**config.mk**
```make
export PLATFORM = ihp-sg13g2
export DESIGN_NAME = spi_alu_cmd_slave_flat
export DESIGN_NICKNAME = d
export VERILOG_FILES = /design/src/rtl/spi_alu_pkg.sv /design/src/rtl/spi_alu_cmd_slave_if.sv /design/src/rtl/spi_alu_cmd_slave_sync_edge.sv /design/src/rtl/spi_alu_cmd_slave.sv /design/src/flat_wrapper.sv
export SDC_FILE = /design/constraint.sdc
export NUM_CORES = 1
export LEC_CHECK = 0
export BUFFER_PORTS_ARGS = -buffer_cell sg13g2_buf_2
export CAP_MARGIN = 20
export CELL_PAD_IN_SITES_DETAIL_PLACEMENT = 1
export CELL_PAD_IN_SITES_GLOBAL_PLACEMENT = 1
export CORE_ASPECT_RATIO = 0.9
export CORE_MARGIN = 20
export CORE_UTILIZATION = 45
export DETAILED_ROUTE_END_ITERATION = 8
export HOLD_SLACK_MARGIN = 0.03
export PLACE_DENSITY_LB_ADDON = 0.3
export SYNTH_ARGS = -nofsm -noshare
export SYNTH_HDL_FRONTEND = slang
export SYNTH_SLANG_ARGS = --single-unit
```
**constraint.sdc**
```tcl
create_clock -name clk -period 1.4 [get_ports clk]
set_input_delay 0.14 -clock clk [delete_from_list [all_inputs] [get_ports clk]]
set_output_delay 0.14 -clock clk [all_outputs]
set_load 0.01 [all_outputs]
```
**src/rtl/spi_alu_pkg.sv**
```systemverilog
// Shared types and constants for the SPI command slave that feeds the 4-bit ALU.
package spi_alu_pkg;

    // Command frame: op[1:0], a[3:0], b[3:0], shifted in MSB first.
    localparam int FRAME_BITS = 10;
    localparam int OP_MSB     = 9;
    localparam int A_MSB      = 7;
    localparam int B_MSB      = 3;
    localparam int NIBBLE     = 4;

    typedef enum logic [1:0] {OP_AND, OP_OR, OP_ADD, OP_SUB} alu_op_t;

    typedef enum logic [1:0] {ST_IDLE, ST_SHIFT, ST_APPLY, ST_CAPTURE} state_t;

    // Bit counter wide enough to hold FRAME_BITS; FULL_CNT also marks the drain phase.
    typedef logic [3:0] bit_cnt_t;
    localparam bit_cnt_t LAST_BIT = bit_cnt_t'(FRAME_BITS - 1);
    localparam bit_cnt_t FULL_CNT = bit_cnt_t'(FRAME_BITS);

endpackage

```
**src/rtl/spi_alu_cmd_slave_if.sv**
```systemverilog
// SPI pins and ALU operand/result bus of the command slave.
interface spi_alu_cmd_slave_if;
    import spi_alu_pkg::*;

    logic       sclk;
    logic       cs_n;
    logic       mosi;
    logic       miso;
    logic [3:0] alu_a;
    logic [3:0] alu_b;
    alu_op_t    alu_op;
    logic [3:0] alu_out;
    logic       cmd_valid;
    logic       frame_err;
    logic [3:0] result;

    modport slave (
        input  sclk, cs_n, mosi, alu_out,
        output miso, alu_a, alu_b, alu_op, cmd_valid, frame_err, result
    );

    modport master (
        output sclk, cs_n, mosi, alu_out,
        input  miso, alu_a, alu_b, alu_op, cmd_valid, frame_err, result
    );

endinterface

```
**src/rtl/spi_alu_cmd_slave_sync_edge.sv**
```systemverilog
// Multi-flop synchronizer for an asynchronous pin with registered edge pulses.
module sync_edge #(
    parameter int   SYNC_STAGES = 2,
    parameter logic RESET_VAL   = 1'b0
) (
    input  logic clk,
    input  logic rst_n,
    input  logic d_i,
    output logic level_o,
    output logic rise_o,
    output logic fall_o
);

    logic [SYNC_STAGES-1:0] sync_q;
    logic                   rise_q;
    logic                   fall_q;

    // Shift the pin through the chain; flag a change as the last stage takes it.
    always_ff @(posedge clk or negedge rst_n) begin
        if (!rst_n) begin
            sync_q <= {SYNC_STAGES{RESET_VAL}};
            rise_q <= 1'b0;
            fall_q <= 1'b0;
        end else begin
            // NOTE: non-blocking everywhere in clocked blocks, so each stage
            // samples the previous stage's old value and the chain really delays.
            sync_q <= {sync_q[SYNC_STAGES-2:0], d_i};
            rise_q <=  sync_q[SYNC_STAGES-2] & ~sync_q[SYNC_STAGES-1];
            fall_q <= ~sync_q[SYNC_STAGES-2] &  sync_q[SYNC_STAGES-1];
        end
    end

    assign level_o = sync_q[SYNC_STAGES-1];
    assign rise_o  = rise_q;
    assign fall_o  = fall_q;

endmodule

```
**src/rtl/spi_alu_cmd_slave.sv**
```systemverilog
// SPI mode-0 slave: deserializes {op,a,b} for the ALU and returns its result next frame.
module spi_alu_cmd_slave
    import spi_alu_pkg::*;
#(
    parameter int SYNC_STAGES = 2
) (
    input  logic                clk,
    input  logic                rst_n,
    spi_alu_cmd_slave_if.slave  bus
);

    logic                   sclk_level, sclk_rise, sclk_fall;
    logic                   cs_level, cs_rise, cs_fall;
    logic [SYNC_STAGES-1:0] mosi_sync_q;
    logic                   mosi_s;

    state_t                 state_q;
    bit_cnt_t               count_q;
    logic [FRAME_BITS-1:0]  rx_q;
    logic [FRAME_BITS-1:0]  tx_q;
    logic                   cs_pending_q;
    alu_op_t                alu_op_q;
    logic [3:0]             alu_a_q;
    logic [3:0]             alu_b_q;
    logic [3:0]             result_q;
    logic                   cmd_valid_q;
    logic                   frame_err_q;

    sync_edge #(.SYNC_STAGES(SYNC_STAGES), .RESET_VAL(1'b0)) u_sclk_sync (
        .clk     (clk),
        .rst_n   (rst_n),
        .d_i     (bus.sclk),
        .level_o (sclk_level),
        .rise_o  (sclk_rise),
        .fall_o  (sclk_fall)
    );

    // The cs_n chain resets to "selected": a master still mid-frame after reset
    // then produces no falling edge, so that frame is skipped until cs_n has
    // been seen high and falls again. miso stays 0 meanwhile because tx_q is 0.
    sync_edge #(.SYNC_STAGES(SYNC_STAGES), .RESET_VAL(1'b0)) u_cs_sync (
        .clk     (clk),
        .rst_n   (rst_n),
        .d_i     (bus.cs_n),
        .level_o (cs_level),
        .rise_o  (cs_rise),
        .fall_o  (cs_fall)
    );

    // Plain synchronizer for mosi; it is sampled on detected sclk rises.
    always_ff @(posedge clk or negedge rst_n) begin
        if (!rst_n) mosi_sync_q <= '0;
        else        mosi_sync_q <= {mosi_sync_q[SYNC_STAGES-2:0], bus.mosi};
    end

    assign mosi_s = mosi_sync_q[SYNC_STAGES-1];

    // Frame FSM: shift in the command, apply it, capture the ALU result, drain.
    always_ff @(posedge clk or negedge rst_n) begin
        if (!rst_n) begin
            state_q      <= ST_IDLE;
            count_q      <= '0;
            rx_q         <= '0;
            tx_q         <= '0;
            cs_pending_q <= 1'b0;
            alu_op_q     <= OP_AND;
            alu_a_q      <= '0;
            alu_b_q      <= '0;
            result_q     <= '0;
            cmd_valid_q  <= 1'b0;
            frame_err_q  <= 1'b0;
        end else begin
            cmd_valid_q <= 1'b0;
            frame_err_q <= 1'b0;

            // Remember a select that arrives while busy so IDLE can pick it up.
            if (cs_rise)      cs_pending_q <= 1'b0;
            else if (cs_fall) cs_pending_q <= 1'b1;

            // miso data advances on every master falling edge once a frame is open.
            if (state_q != ST_IDLE && sclk_fall)
                tx_q <= {tx_q[FRAME_BITS-2:0], 1'b0};

            case (state_q)
                ST_IDLE: begin
                    // Mode 0: a frame only opens with sclk at its idle-low level.
                    if ((cs_fall || cs_pending_q) && !sclk_level) begin
                        tx_q         <= {result_q, {(FRAME_BITS-NIBBLE){1'b0}}};
                        count_q      <= '0;
                        cs_pending_q <= 1'b0;
                        state_q      <= ST_SHIFT;
                    end
                end
                ST_SHIFT: begin
                    // The 10th bit wins over a simultaneous deselect.
                    if (sclk_rise && count_q == LAST_BIT) begin
                        rx_q    <= {rx_q[FRAME_BITS-2:0], mosi_s};
                        count_q <= FULL_CNT;
                        state_q <= ST_APPLY;
                    end else if (cs_rise) begin
                        if (count_q != FULL_CNT) frame_err_q <= 1'b1;
                        state_q <= ST_IDLE;
                    end else if (sclk_rise && count_q != FULL_CNT) begin
                        rx_q    <= {rx_q[FRAME_BITS-2:0], mosi_s};
                        count_q <= count_q + 1'b1;
                    end
                end
                ST_APPLY: begin
                    alu_op_q    <= alu_op_t'(rx_q[OP_MSB -: 2]);
                    alu_a_q     <= rx_q[A_MSB -: NIBBLE];
                    alu_b_q     <= rx_q[B_MSB -: NIBBLE];
                    cmd_valid_q <= 1'b1;
                    state_q     <= ST_CAPTURE;
                end
                ST_CAPTURE: begin
                    // Operands have been stable for a full cycle; sample the ALU.
                    result_q <= bus.alu_out;
                    state_q  <= cs_level ? ST_IDLE : ST_SHIFT;
                end
                default: state_q <= ST_IDLE;
            endcase
        end
    end

    assign bus.miso      = ~cs_level & tx_q[FRAME_BITS-1];
    assign bus.alu_op    = alu_op_q;
    assign bus.alu_a     = alu_a_q;
    assign bus.alu_b     = alu_b_q;
    assign bus.result    = result_q;
    assign bus.cmd_valid = cmd_valid_q;
    assign bus.frame_err = frame_err_q;

endmodule

```
**src/flat_wrapper.sv**
```systemverilog
// flat-port wrapper written by rule: the top's interface ports become plain ports
module spi_alu_cmd_slave_flat import spi_alu_pkg::*;
#(
    parameter int SYNC_STAGES = 2
)
  (clk, rst_n, bus_sclk, bus_cs_n, bus_mosi, bus_alu_out, bus_miso, bus_alu_a, bus_alu_b, bus_alu_op, bus_cmd_valid, bus_frame_err, bus_result);
  spi_alu_cmd_slave_if bus_i ();
  input  logic clk;
  input  logic rst_n;
  input wire logic [$bits(bus_i.sclk)-1:0] bus_sclk;
  input wire logic [$bits(bus_i.cs_n)-1:0] bus_cs_n;
  input wire logic [$bits(bus_i.mosi)-1:0] bus_mosi;
  input wire logic [$bits(bus_i.alu_out)-1:0] bus_alu_out;
  output wire logic [$bits(bus_i.miso)-1:0] bus_miso;
  output wire logic [$bits(bus_i.alu_a)-1:0] bus_alu_a;
  output wire logic [$bits(bus_i.alu_b)-1:0] bus_alu_b;
  output wire logic [$bits(bus_i.alu_op)-1:0] bus_alu_op;
  output wire logic [$bits(bus_i.cmd_valid)-1:0] bus_cmd_valid;
  output wire logic [$bits(bus_i.frame_err)-1:0] bus_frame_err;
  output wire logic [$bits(bus_i.result)-1:0] bus_result;
  assign bus_i.sclk = bus_sclk;
  assign bus_i.cs_n = bus_cs_n;
  assign bus_i.mosi = bus_mosi;
  assign bus_i.alu_out = bus_alu_out;
  assign bus_miso = bus_i.miso;
  assign bus_alu_a = bus_i.alu_a;
  assign bus_alu_b = bus_i.alu_b;
  assign bus_alu_op = bus_i.alu_op;
  assign bus_cmd_valid = bus_i.cmd_valid;
  assign bus_frame_err = bus_i.frame_err;
  assign bus_result = bus_i.result;
  spi_alu_cmd_slave #(.SYNC_STAGES(SYNC_STAGES)) u_core (.clk(clk), .rst_n(rst_n), .bus(bus_i));
endmodule
```
# Word level (Yosys, flattened, before mapping)
# Cells that the tools add are included.
dict set report word_totals {
  romBits 0
  latchBits 0
  in_bits 9
  mem_bits_rw 0
  out_inout_bits 17
  mem_count 0
  reg_bits 53
}
dict set report op_classes {
  n_mux 25
  bitwise_logic 9
  n_shift 0
  eq_ne 10
  add_sub_neg 1
  order_cmp 0
  multipliers 0
  reduce_logical 13
  n_div 0
}
# cell n
set op_table {}
lappend op_table {{two-way mux 10 bit} 6}
lappend op_table {{two-way mux 4 bit} 4}
lappend op_table {{two-way mux 1 bit} 10}
lappend op_table {{one-hot mux 2 bit (4 select lines)} 1}
lappend op_table {{one-hot mux 4 bit (2 select lines)} 1}
lappend op_table {{two-way mux 2 bit} 3}
lappend op_table {{inequality test 3 x 2 -> 1 bit, second input constant} 2}
lappend op_table {{nonzero test 2 bit} 3}
lappend op_table {{bitwise AND 1 bit} 5}
lappend op_table {{adder 4 x 1 -> 4 bit, second input constant} 1}
lappend op_table {{equality test 2 bit, second input constant} 2}
lappend op_table {{equality test 4 bit, second input constant} 1}
lappend op_table {{logical AND 1 bit} 4}
lappend op_table {{inequality test 2 x 1 -> 1 bit, second input constant} 2}
lappend op_table {{inequality test 4 bit, second input constant} 1}
lappend op_table {{inverter 1 bit} 4}
lappend op_table {{AND reduction 4 bit} 1}
lappend op_table {{inequality test 3 x 1 -> 1 bit, second input constant} 1}
lappend op_table {{AND reduction 3 bit} 1}
lappend op_table {{equality test 2 x 1 -> 1 bit, second input constant} 1}
lappend op_table {{zero test 2 bit} 1}
lappend op_table {{AND reduction 2 bit} 1}
lappend op_table {{zero test 1 bit} 1}
lappend op_table {{logical OR 1 bit} 1}

# Longest topological paths before layout
# Gate-level depths: netlist of run 1.
dict set report logic_depth {
  word_depth 6
  mapped_depth 6
  mapped_depth_nobuf 5
}

# Hierarchy
# Synthesis of run 1 repeated with hierarchy kept, for this count alone.
dict set report hier_totals {
  hier_cells 165
  area_unflattened_um2 3888.0
}
# mod n_inst area_each_um2 cells_each seq_area_each_um2
set by_module_without_submodules {}
lappend by_module_without_submodules {spi_alu_cmd_slave 1 3459.8 153 2204.5}
lappend by_module_without_submodules {sync_edge 2 214.1 6 196.0}

# Worst setup path before layout of run 1
# No wires, ideal clock.
dict set report synth_path {
  path_kind {reg-to-reg}
  startpoint {reg u_core.count_q[3]}
  endpoint {reg u_core.rx_q[1]}
  period_less_slack_ns 1.063
  setup_slack_ns 0.337
  path_buffers 1
  t_required_ns 1.282
  arrival_ns 0.945
  path_stages_with_launch 6
  setup_ns 0.118
  path_cell_list {dfrbpq_1 nor2b_2 nand4_1 a21o_2 buf_8 mux2_1}
}
dict set report synth_via {
  elab_chain_cells 4
  elab_cells_between_ends 8
  cone_classes {eq/ne: 3; mux: 1; reduce/logical: 4}
}
# element line_no
set synth_rtl {}
lappend synth_rtl {{start, declared} spi_alu_cmd_slave.sv:18} ;# bit_cnt_t count_q;
lappend synth_rtl {{start signal, assigned} spi_alu_cmd_slave.sv:105} ;# count_q <= count_q + 1'b1;
lappend synth_rtl {{equality test 4 bit / inequality test 4 bit (equally long branches)} {spi_alu_cmd_slave.sv:96, spi_alu_cmd_slave.sv:103}}
lappend synth_rtl {{logical AND 1 bit (on tied branches)} {spi_alu_cmd_slave.sv:96, spi_alu_cmd_slave.sv:103}}
lappend synth_rtl {{inequality test 2 x 1 -> 1 bit (no source line) / nonzero test 2 bit (equally long branches)} --}
lappend synth_rtl {{AND reduction 3 bit (no source line)} --}
lappend synth_rtl {{end signal, assigned} spi_alu_cmd_slave.sv:97} ;# rx_q <= {rx_q[FRAME_BITS-2:0], mosi_s};
lappend synth_rtl {{end signal, assigned} spi_alu_cmd_slave.sv:104} ;# rx_q <= {rx_q[FRAME_BITS-2:0], mosi_s};
lappend synth_rtl {{end, declared} spi_alu_cmd_slave.sv:19} ;# logic [FRAME_BITS-1:0] rx_q;
# Parallel ways exist; a longest one is shown, timed or not.
# A chain may end at the register's enable or synchronous reset.

# Worst setup path after layout of run 1
dict set report layout_path {
  startpoint {reg u_core.count_q[3]}
  endpoint {reg u_core.rx_q[3]}
}
# The elaborated chain is that of the path after synthesis.

==> results of run 1 <==
[through the flow]
stage	cell area [sq um]	setup slack, ns	total power, W	instances	util, %
CTS	4300	0.1391	0.003978	215	53.60
finish	4300	0.1601	0.003939	215	53.60
global route	4300	0.05628	0.004118	215	53.60
detailed placement	4104	0.1760	0.003424	200	51.15
global placement	4104	0.2798	0.003368	200	51.15
floorplan	3814	0.3366	0.003155	164	-
[critical path: cells and delay by family, from the launching register on]
family | cells | cell delay, ns
muxes | 1 | 0.17
AOI/OAI and AO/OA | 1 | 0.23
and+or+nand+nor | 2 | 0.32
buffers and inverters | 1 | 0.19
DFF | 1 | 0.22
[per-layer routing]
| layer | global-route usage [%] | wire length [um] | part of all wire [%] | vias up |
|---|---|---|---|---|
| Metal5 | 0 | 0 | 0 | - |
| Metal4 | 0 | 26 | 0.44 | 0 |
| Metal3 | 7.414 | 2303 | 39 | 11 |
| Metal2 | 13.93 | 3611 | 61 | 587 |
| Metal1 | - | - | - | 711 |
[layout make-up]
cell class | instances | share of cell area [%]
flip-flops and latches | 53 | 60.38
repair buffers | 45 | 9.367
clock inverters | 3 | 0.3797
clock buffers | 9 | 3.038
multi-input cells | 95 | 25.57
inverters | 10 | 1.266
[where the power goes]
part           switching (W)  internal (W)
registers           0.000179       0.00255
logic               0.000307      0.000355
clock network       0.000305      0.000243
total               0.000791       0.00315
[worst min path at each step]
stage                                      from                     to  slack (ns)
after floorplan                        bus_mosi  u_core.mosi_sync_q[0]        0.17
after global placement    u_core.mosi_sync_q[0]  u_core.mosi_sync_q[1]        0.19
after detailed placement  u_core.mosi_sync_q[0]  u_core.mosi_sync_q[1]        0.19
after CTS                        bus_alu_out[1]   u_core.bus.result[1]        0.08
after global routing             bus_alu_out[1]   u_core.bus.result[1]        0.07
final                            bus_alu_out[1]   u_core.bus.result[1]        0.09
[cells by family after synthesis]
logic type / Yosys count / share of synthesized area [%]
flip-flops: 53 / 68.08
AND/OR/NAND/NOR: 49 / 11.42
multiplexers: 24 / 11.47
AO/OA/AOI/OAI: 22 / 5.941
buffers and inverters: 16 / 3.092
[state kept, by name, indices dropped and copies added (netlist names), 2 cells and up]
signal                     flops
u_core.state_q                 2
u_core.bus.alu_a               4
u_core.tx_q                   10
u_core.u_sclk_sync.sync_q      2
u_core.mosi_sync_q             2
u_core.count_q                 4
u_core.rx_q                   10
u_core.bus.alu_b               4
u_core.u_cs_sync.sync_q        2
u_core.bus.alu_op              2
u_core.bus.result              4
[cells in the final DEF, fill, tap and decap left out]
master	n
nand2b_1	4
nor4_1	1
mux2_1	23
nand2_1	11
nor3_1	5
buf_4	9
inv_1	13
and2_1	1
a22oi_1	6
or2_1	2
and3_1	1
a21o_1	3
nor2b_2	1
nand3_1	8
dlygate4sd3_1	3
o21ai_1	10
a21oi_1	2
a21o_2	1
buf_2	27
or4_1	1
nor2b_1	7
buf_1	15
mux2_2	1
dfrbpq_1	53
nand3b_1	1
nor2_1	5
nand4_1	1
==> run metrics, run 1 <==
nets around 220; Die X around 140 um; Pre-antenna DRT Iters 4; routed wire length 5941 um; Starting Density 47.54%; pwr dens 916.0 mW/mm^2; Yosys top cell area share 68.08%; DRC violations left 0; Crit path largest cell delay 0.23 ns; Routed Antenna Nets 0; Routability Congestion 0.4916; multi-input combinational cell area 0.001100 sq mm; RSZ-0062 raised after global routing no; pins over their fanout limit 0; # port buffers 25; TritonCTS clock tree done; Die Y 127.3 um; Reg2Reg Capture Point u_core.rx_q[3]; Final Max Slew Viols 0; TNS Setup 0 ns; Die ar. 0.01745 sq mm; tap cells 0; Static Leak 240.3 nW; worst r2r path cells 5; Final Critical Period 1.240 ns; Setup Buffers After CTS 0; fillers 487; layout cell share with drive strength beyond 1 18.14%; crit-path max FO 8; status finished, final reports clean; CP endpoint u_core.rx_q[3]; Critical Path AT about 1.4 ns; Synth top cells by count 53 x dfrbpq_1, 23 x mux2_1, 11 x nand2_1; Via Count between 1000 and 1500; Cells after Synth about 160; WHS Path Cells 2; DR WL/cell ~28 um; largest net degree at the start of global routing 9; Crit Path Category flip-flop to flip-flop; Setup-failing EPs final 0; flop-to-flop setup slack around 0.16 ns; Synth warnings 1; clock slew at reported path FFs 0.05 ns; Yosys reg bits 53; Required @ worst endpoint 1.52 ns; first-pass GRT wire length 9684 um; Least-Margin Pin Slew about 0.32 ns; Hold Buf Count CTS 3; post-cts sizing count 0; IR drop worst, VDD 0.006122 V; clk_skew 0.006906 ns; H-Tree Depth 3; Final Cycle Share 88.56%; clock root buffer buf_4; Main synth FF type dfrbpq_1; Post-Syn Nets 173; Congestion Overflow GR 0; vias in the first global route 1463; total CTS buffers 9; num rows 22; Sink Count 53; Seq. cell area 0.002596 sq mm; Area Overhead vs Synth 12.75%; RR Startpoint u_core.count_q[3]; Critical Path Start Type flip-flop; Clock Path Buffers 2; Antenna Cells 0; mean post-synth cell area 23.26 sq um; CP max-delay cell a21o_2; max_slew headroom 87.29%; count of cell types in the netlist 26; Via density 6.088; crit path launch u_core.count_q[3]; Final Hold Vio Count 0; f_max between 800 and 900 MHz; worst path cell trace nor2b_2 -> nand4_1 -> a21o_2 -> buf_1 -> mux2_1; CP endpoint kind flip-flop; Top Ports 26; Mapped Area 0.003814 sq mm; Clock Latency Late Sink 0.24 ns; hold crit path type primary input to flip-flop; worst hold slack 0.09477 ns; DRC violation total after the first TritonRoute iteration 43; hpwl dp 4558 um; most frequent cell after synthesis dfrbpq_1; core area 0.008023 sq mm; initial antenna violation count 0; largest cells by area after synthesis dfrbpq_1 68%, mux2_1 11%, o21ai_1 2.4%; Yosys top cell by area dfrbpq_1; Seq/Total Area, Yosys about 68%; Max Cap Violations 0; All-Layer GR Usage 5.094%
Note: power is estimated with default switching activity, not from simulation.
==> inputs of run 2 (changes only) <==
--- a/config.mk
+++ b/config.mk
@@ -12,6 +12,7 @@
 export CORE_ASPECT_RATIO = 0.9
 export CORE_MARGIN = 20
 export CORE_UTILIZATION = 45
+export CTS_BUF_LIST = sg13g2_buf_16
 export DETAILED_ROUTE_END_ITERATION = 8
 export HOLD_SLACK_MARGIN = 0.03
 export PLACE_DENSITY_LB_ADDON = 0.3
==> run 2 against run 1 <==
Against the previous run: sequential cell count is the same; final cell count shrank 1.4%; critical endpoint unchanged; largest power group unchanged; first-iteration DRC count shrank 16%.
==> run metrics, run 2 (same netlist as run 1, synthesis figures left out) <==
commonest non-fill, non-tap cell in the layout dfrbpq_1; Area Overhead vs Synth 18.74%; Die Y 127.3 um (unchanged); Critical Path Start Type flip-flop; Crit Path Category flip-flop to flip-flop; Final Critical Period 1.248 ns (+0.007850 ns); Routed Antenna Nets 0 (unchanged); DRT Metal2 WL 3504 um (-3.0%); hold crit path type primary input to flip-flop; vias in the first global route 1469 (+0.41%); clk_skew 0.004374 ns (-0.002532 ns); fin cells 212 (-1.4%); crit-path max FO 8 (unchanged); Pre-antenna DRT Iters 4 (unchanged); Setup Buffers After CTS 0 (unchanged); first-pass GRT wire length 9684 um (unchanged); Setup-failing EPs final 0 (unchanged); Required @ worst endpoint 1.44 ns (-0.08 ns); max_slew headroom 87.30% (about the same); H-Tree Depth 3 (unchanged); WHS Path Cells 1 (-1); post-cts sizing count 0 (unchanged); Metal4 routed WL 25 um (-3.8%); clock root buffer buf_16; IR drop worst, VDD 0.008606 V (+41%); DRC violation total after the first TritonRoute iteration 36 (-16%); Final Max Slew Viols 0 (unchanged); f_max 801.5 MHz (-0.63%); # port buffers 25 (unchanged); DR WL/cell 28.08 um (+1.6%); Crit path largest cell delay 0.23 ns (about the same); layout cell share with drive strength beyond 1 18.40% (+0.26 points); Clock Latency Late Sink 0.16 ns (-0.08 ns); Worst Path Buf+Inv 1 (unchanged); Via Count 1310 (+0.076%); clock slew at reported path FFs 0.02 ns (-0.03 ns); Clock Path Buffers 2 (unchanged); core area 0.008023 sq mm (unchanged); post-place setup slack 0.1760 ns (unchanged); placed cell area 0.004104 sq mm (unchanged); total power 0.004759 W (+21%); worst path cell trace nor2b_2 -> nand4_1 -> a21o_2 -> buf_1 -> mux2_1; Antenna Cells 0 (unchanged); worst r2r path cells 5 (unchanged); Least-Margin Pin Slew 0.3185 ns (-0.0001197 ns); TNS Setup 0 ns (unchanged); routed wire length 5952 um (+0.19%); pins over their fanout limit 0 (unchanged); Top Registers u_core.rx_q: 10 flops, u_core.tx_q: 10 flops; All-Layer GR Usage 5.065% (-0.029 points); Top Metal Used Metal4; total CTS buffers 9 (unchanged); Final Hold Vio Count 0 (unchanged); Final Cell Area 0.004529 sq mm (+5.3%); worst setup margin 0.1523 ns (-0.007850 ns); hpwl dp 4558 um (unchanged); Congestion Overflow GR 0 (unchanged); instance count on the critical path 5 (unchanged); TritonCTS clock tree done; Critical Path AT 1.29 ns (-0.07 ns); RSZ-0062 raised after global routing no; Sink Count 53 (unchanged); Top Ports 26 (unchanged); dpl cells 200 (unchanged); fillers 470 (-3.5%); Static Leak 233.1 nW (-3.0%); Starting Density 47.54% (unchanged); Hold Buf Count CTS 0 (-3); Routability Congestion 0.4916 (unchanged); Die X 137.0 um (unchanged); initial antenna violation count 0 (unchanged); Metal3 wire length 2422 um (+5.2%); CP endpoint kind flip-flop; num rows 22 (unchanged); status finished, final reports clean; most frequent cells in the layout 53 x dfrbpq_1, 27 x buf_2, 23 x mux2_1; Via density 6.179 (+1.5%); Max Cap Violations 0 (unchanged); Die ar. 0.01745 sq mm (unchanged); CP max-delay cell a21o_2; pwr dens 1051 mW/mm^2 (+15%); DRC violations left 0 (unchanged); Final Cycle Share 89.12% (+0.56 points); largest net degree at the start of global routing 9 (unchanged); nets 220 (-1.3%); tap cells 0 (unchanged); CP top delay family simple AND/OR/NAND/NOR gates
## run 2: changes by cell type in the layout (fill, tap and decap cells not counted), sizes merged
cell / delta
dlygate4sd3: -3
## run 2: path summary, 6_finish.rpt
kind                                  startpoint               endpoint  slack [ns]
max                            u_core.count_q[3]         u_core.rx_q[3]        0.15
max reg2reg                    u_core.count_q[3]         u_core.rx_q[3]        0.15
min reg2reg                u_core.mosi_sync_q[0]  u_core.mosi_sync_q[1]        0.19
max in group asynchronous                  rst_n    u_core.bus.alu_a[2]        0.71
min in group asynchronous                  rst_n      u_core.count_q[2]        0.22
min                                     bus_mosi  u_core.mosi_sync_q[0]        0.07
## run 2: layout make-up
type | count | area [sq um] | share of cell area (%)
repair buffers | 42 | 353.8 | 7.813
multi-input cells | 95 | 1100 | 24.28
clock buffers | 9 | 408.2 | 9.014
flip-flops and latches | 53 | 2596 | 57.33
clock inverters | 3 | 16.33 | 0.3606
inverters | 10 | 54.43 | 1.202
## run 2: power by group
group	internal [W]	switching (W)	total, W
sequential	0.00256	0.000186	0.00275
clock	0.000940	0.000410	0.00135
combinational	0.000350	0.000309	0.000660
## run 2: through the flow
step                hold WS [ns]  util [%]
floorplan                 0.1722         -
global placement          0.1853     51.15
detailed placement        0.1879     51.15
CTS                      0.04487     56.45
global route             0.04039     56.45
finish                   0.06532     56.45
## run 2: routing by layer
| metal | global-route usage (%) | vias up |
|---|---|---|
| Metal5 | 0 | - |
| Metal4 | 0 | 0 |
| Metal3 | 7.911 | 6 |
| Metal2 | 13.10 | 597 |
| Metal1 | - | 707 |
==> inputs of run 3 (changes only) <==
--- a/config.mk
+++ b/config.mk
@@ -7,8 +7,6 @@
 export LEC_CHECK = 0
 export BUFFER_PORTS_ARGS = -buffer_cell sg13g2_buf_2
 export CAP_MARGIN = 20
-export CELL_PAD_IN_SITES_DETAIL_PLACEMENT = 1
-export CELL_PAD_IN_SITES_GLOBAL_PLACEMENT = 1
 export CORE_ASPECT_RATIO = 0.9
 export CORE_MARGIN = 20
 export CORE_UTILIZATION = 45
@@ -16,6 +14,7 @@
 export DETAILED_ROUTE_END_ITERATION = 8
 export HOLD_SLACK_MARGIN = 0.03
 export PLACE_DENSITY_LB_ADDON = 0.3
+export SETUP_SLACK_MARGIN = 0.15
 export SYNTH_ARGS = -nofsm -noshare
 export SYNTH_HDL_FRONTEND = slang
 export SYNTH_SLANG_ARGS = --single-unit
==> run 3 against run 2 <==
Against the previous run: final cell count increased by 0.47%; die area unchanged; via count increased by 1.2%; routed wire length decreased by 6.6%; total power decreased by 0.11%; first-iteration DRC count increased by 140%; worst hold slack improved by 0.0025 ns; largest power group unchanged.
==> run metrics, run 3 (same netlist as run 1, synthesis figures left out) <==
vias in the first global route 1362 (-7.3%); All-Layer GR Usage 4.605% (-0.46 points); layout cell share with drive strength beyond 1 19.72% (+1.3 points); Setup-failing EPs final 0 (unchanged); Clock Path Buffers 2 (unchanged); fin cells 213 (+0.47%); Critical Path Start Type flip-flop; Max Cap Violations 0 (unchanged); Crit Path Category flip-flop to flip-flop; f_max 813.3 MHz (+1.5%); H-Tree Depth 3 (unchanged); Final Max Slew Viols 0 (unchanged); Area Overhead vs Synth 19.08%; tap cells 0 (unchanged); Antenna Cells 0 (unchanged); largest net degree at the start of global routing 9 (unchanged); crit-path max FO 5 (-3); Routed Antenna Nets 0 (unchanged); Top Registers u_core.rx_q: 10 flops, u_core.tx_q: 10 flops; CP max-delay cell dfrbpq_1; Congestion Overflow GR 0 (unchanged); Crit path largest cell delay 0.21 ns (-0.02 ns); CP endpoint kind flip-flop; Die X 137.0 um (unchanged); pwr dens 1047 mW/mm^2 (-0.39%); commonest non-fill, non-tap cell in the layout dfrbpq_1; Via density 6.225 (+0.75%); Via Count 1326 (+1.2%); Die ar. 0.01745 sq mm (unchanged); Routability Congestion 0.5004 (+1.8%); num rows 22 (unchanged); worst path cell trace nor2b_2 -> nand4_1 -> buf_2 -> a22oi_1 -> o21ai_1 -> a21o_1; max_slew headroom 86.04% (-1.3 points); status finished, final reports clean; RSZ-0062 raised after global routing yes; dpl cells 200 (unchanged); IR drop worst, VDD 0.01350 V (+57%); post-place setup slack 0.2010 ns (+0.02502 ns); Static Leak 252.8 nW (+8.4%); Worst Path Buf+Inv 1 (unchanged); first-pass GRT wire length 8640 um (-11%); placed cell area 0.004106 sq mm (about the same); Final Cycle Share 87.83% (-1.3 points); Required @ worst endpoint 1.44 ns (about the same); Sink Count 53 (unchanged); pins over their fanout limit 0 (unchanged); Clock Latency Late Sink 0.16 ns (about the same); DRC violation total after the first TritonRoute iteration 87 (+140%); Pre-antenna DRT Iters 4 (unchanged); TNS Setup 0 ns (unchanged); Final Hold Vio Count 0 (unchanged); Hold Buf Count CTS 0 (unchanged); Starting Density 47.54% (unchanged); hpwl dp 4203 um (-7.8%); # port buffers 25 (unchanged); CP top delay family compound AO/OA/AOI/OAI gates; Die Y 127.3 um (unchanged); core area 0.008023 sq mm (unchanged); clock slew at reported path FFs 0.02 ns (about the same); DR WL/cell 26.11 um (-7.0%); nets 221 (+0.45%); initial antenna violation count 0 (unchanged); most frequent cells in the layout 53 x dfrbpq_1, 30 x buf_2, 23 x mux2_1; routed wire length 5562 um (-6.6%); Final Cell Area 0.004541 sq mm (+0.28%); DRC violations left 0 (unchanged); clock root buffer buf_16; Critical Path AT 1.27 ns (-0.02 ns); worst setup margin 0.1704 ns (+0.01808 ns); Final Critical Period 1.230 ns (-0.01808 ns); Least-Margin Pin Slew 0.3502 ns (+0.03166 ns); TritonCTS clock tree done; hold crit path type primary input to flip-flop; Top Ports 26 (unchanged); total CTS buffers 9 (unchanged); clk_skew 0.003936 ns (-0.0004377 ns)
==> run 3: cell count changes in the layout (fill, tap and decap cells not counted), sizes merged <==
cell,before,now
buf,51,52
==> run 3: layer usage <==
layer | up-vias | GRT usage, % | wire length, um
Metal1 | 709 | - | -
Metal2 | 578 | 12.69 | 3160
Metal3 | 39 | 6.579 | 2210
Metal4 | 0 | 0.08310 | 191
Metal5 | - | 0 | 0
==> run 3: worst register-to-register path: stages (launching register included) <==
cell and delay, ns:
dfrbpq_1 0.21, nor2b_2 0.15, nand4_1 0.17, buf_2 0.14, a22oi_1 0.19, o21ai_1 0.11
a21o_1 0.14
==> run 3: report_power, final <==
group / switching, W / total, W / internal [W]
logic: 0.000302 / 0.000657 / 0.000355
clock network: 0.000410 / 0.00135 / 0.000940
registers: 0.000183 / 0.00275 / 0.00256
==> run 3: worst paths after layout <==
path	depth (start not counted)	slack [ns]	from	to
max in group asynchronous	3	0.73	rst_n	u_core.rx_q[6]
min in group asynchronous	1	0.21	rst_n	u_core.count_q[0]
worst min-delay path	1	0.07	bus_cs_n	u_core.u_cs_sync.sync_q[0]
worst max-delay path	6	0.17	u_core.count_q[3]	u_core.count_q[1]
worst max register to register	6	0.17	u_core.count_q[3]	u_core.count_q[1]
worst min register to register	0	0.19	u_core.mosi_sync_q[0]	u_core.mosi_sync_q[1]
==> run 3: metrics by stage <==
step	hold slack [ns]	total power, W	utilization [%]
floorplan	0.1722	0.003155	-
global placement	0.1852	0.003363	51.18
detailed placement	0.1866	0.003413	51.18
CTS	0.05509	0.004776	56.47
global route	0.05476	0.004915	56.60
finish	0.06785	0.004753	56.60
==> run 3: final cells by class <==
cell class / instances / area (sq um)
fillers: 396 / 3482
inverters: 10 / 54.43
repair buffers: 43 / 366.5
flip-flops and latches: 53 / 2596
clock buffers: 9 / 408.2
multi-input cells: 95 / 1100
clock inverters: 3 / 16.33
==> run 3: timing repair <==
action,4_1_cts,5_1_grt
endpoints found under the setup margin,0,6
resized for setup,0,2
setup buffers,0,1
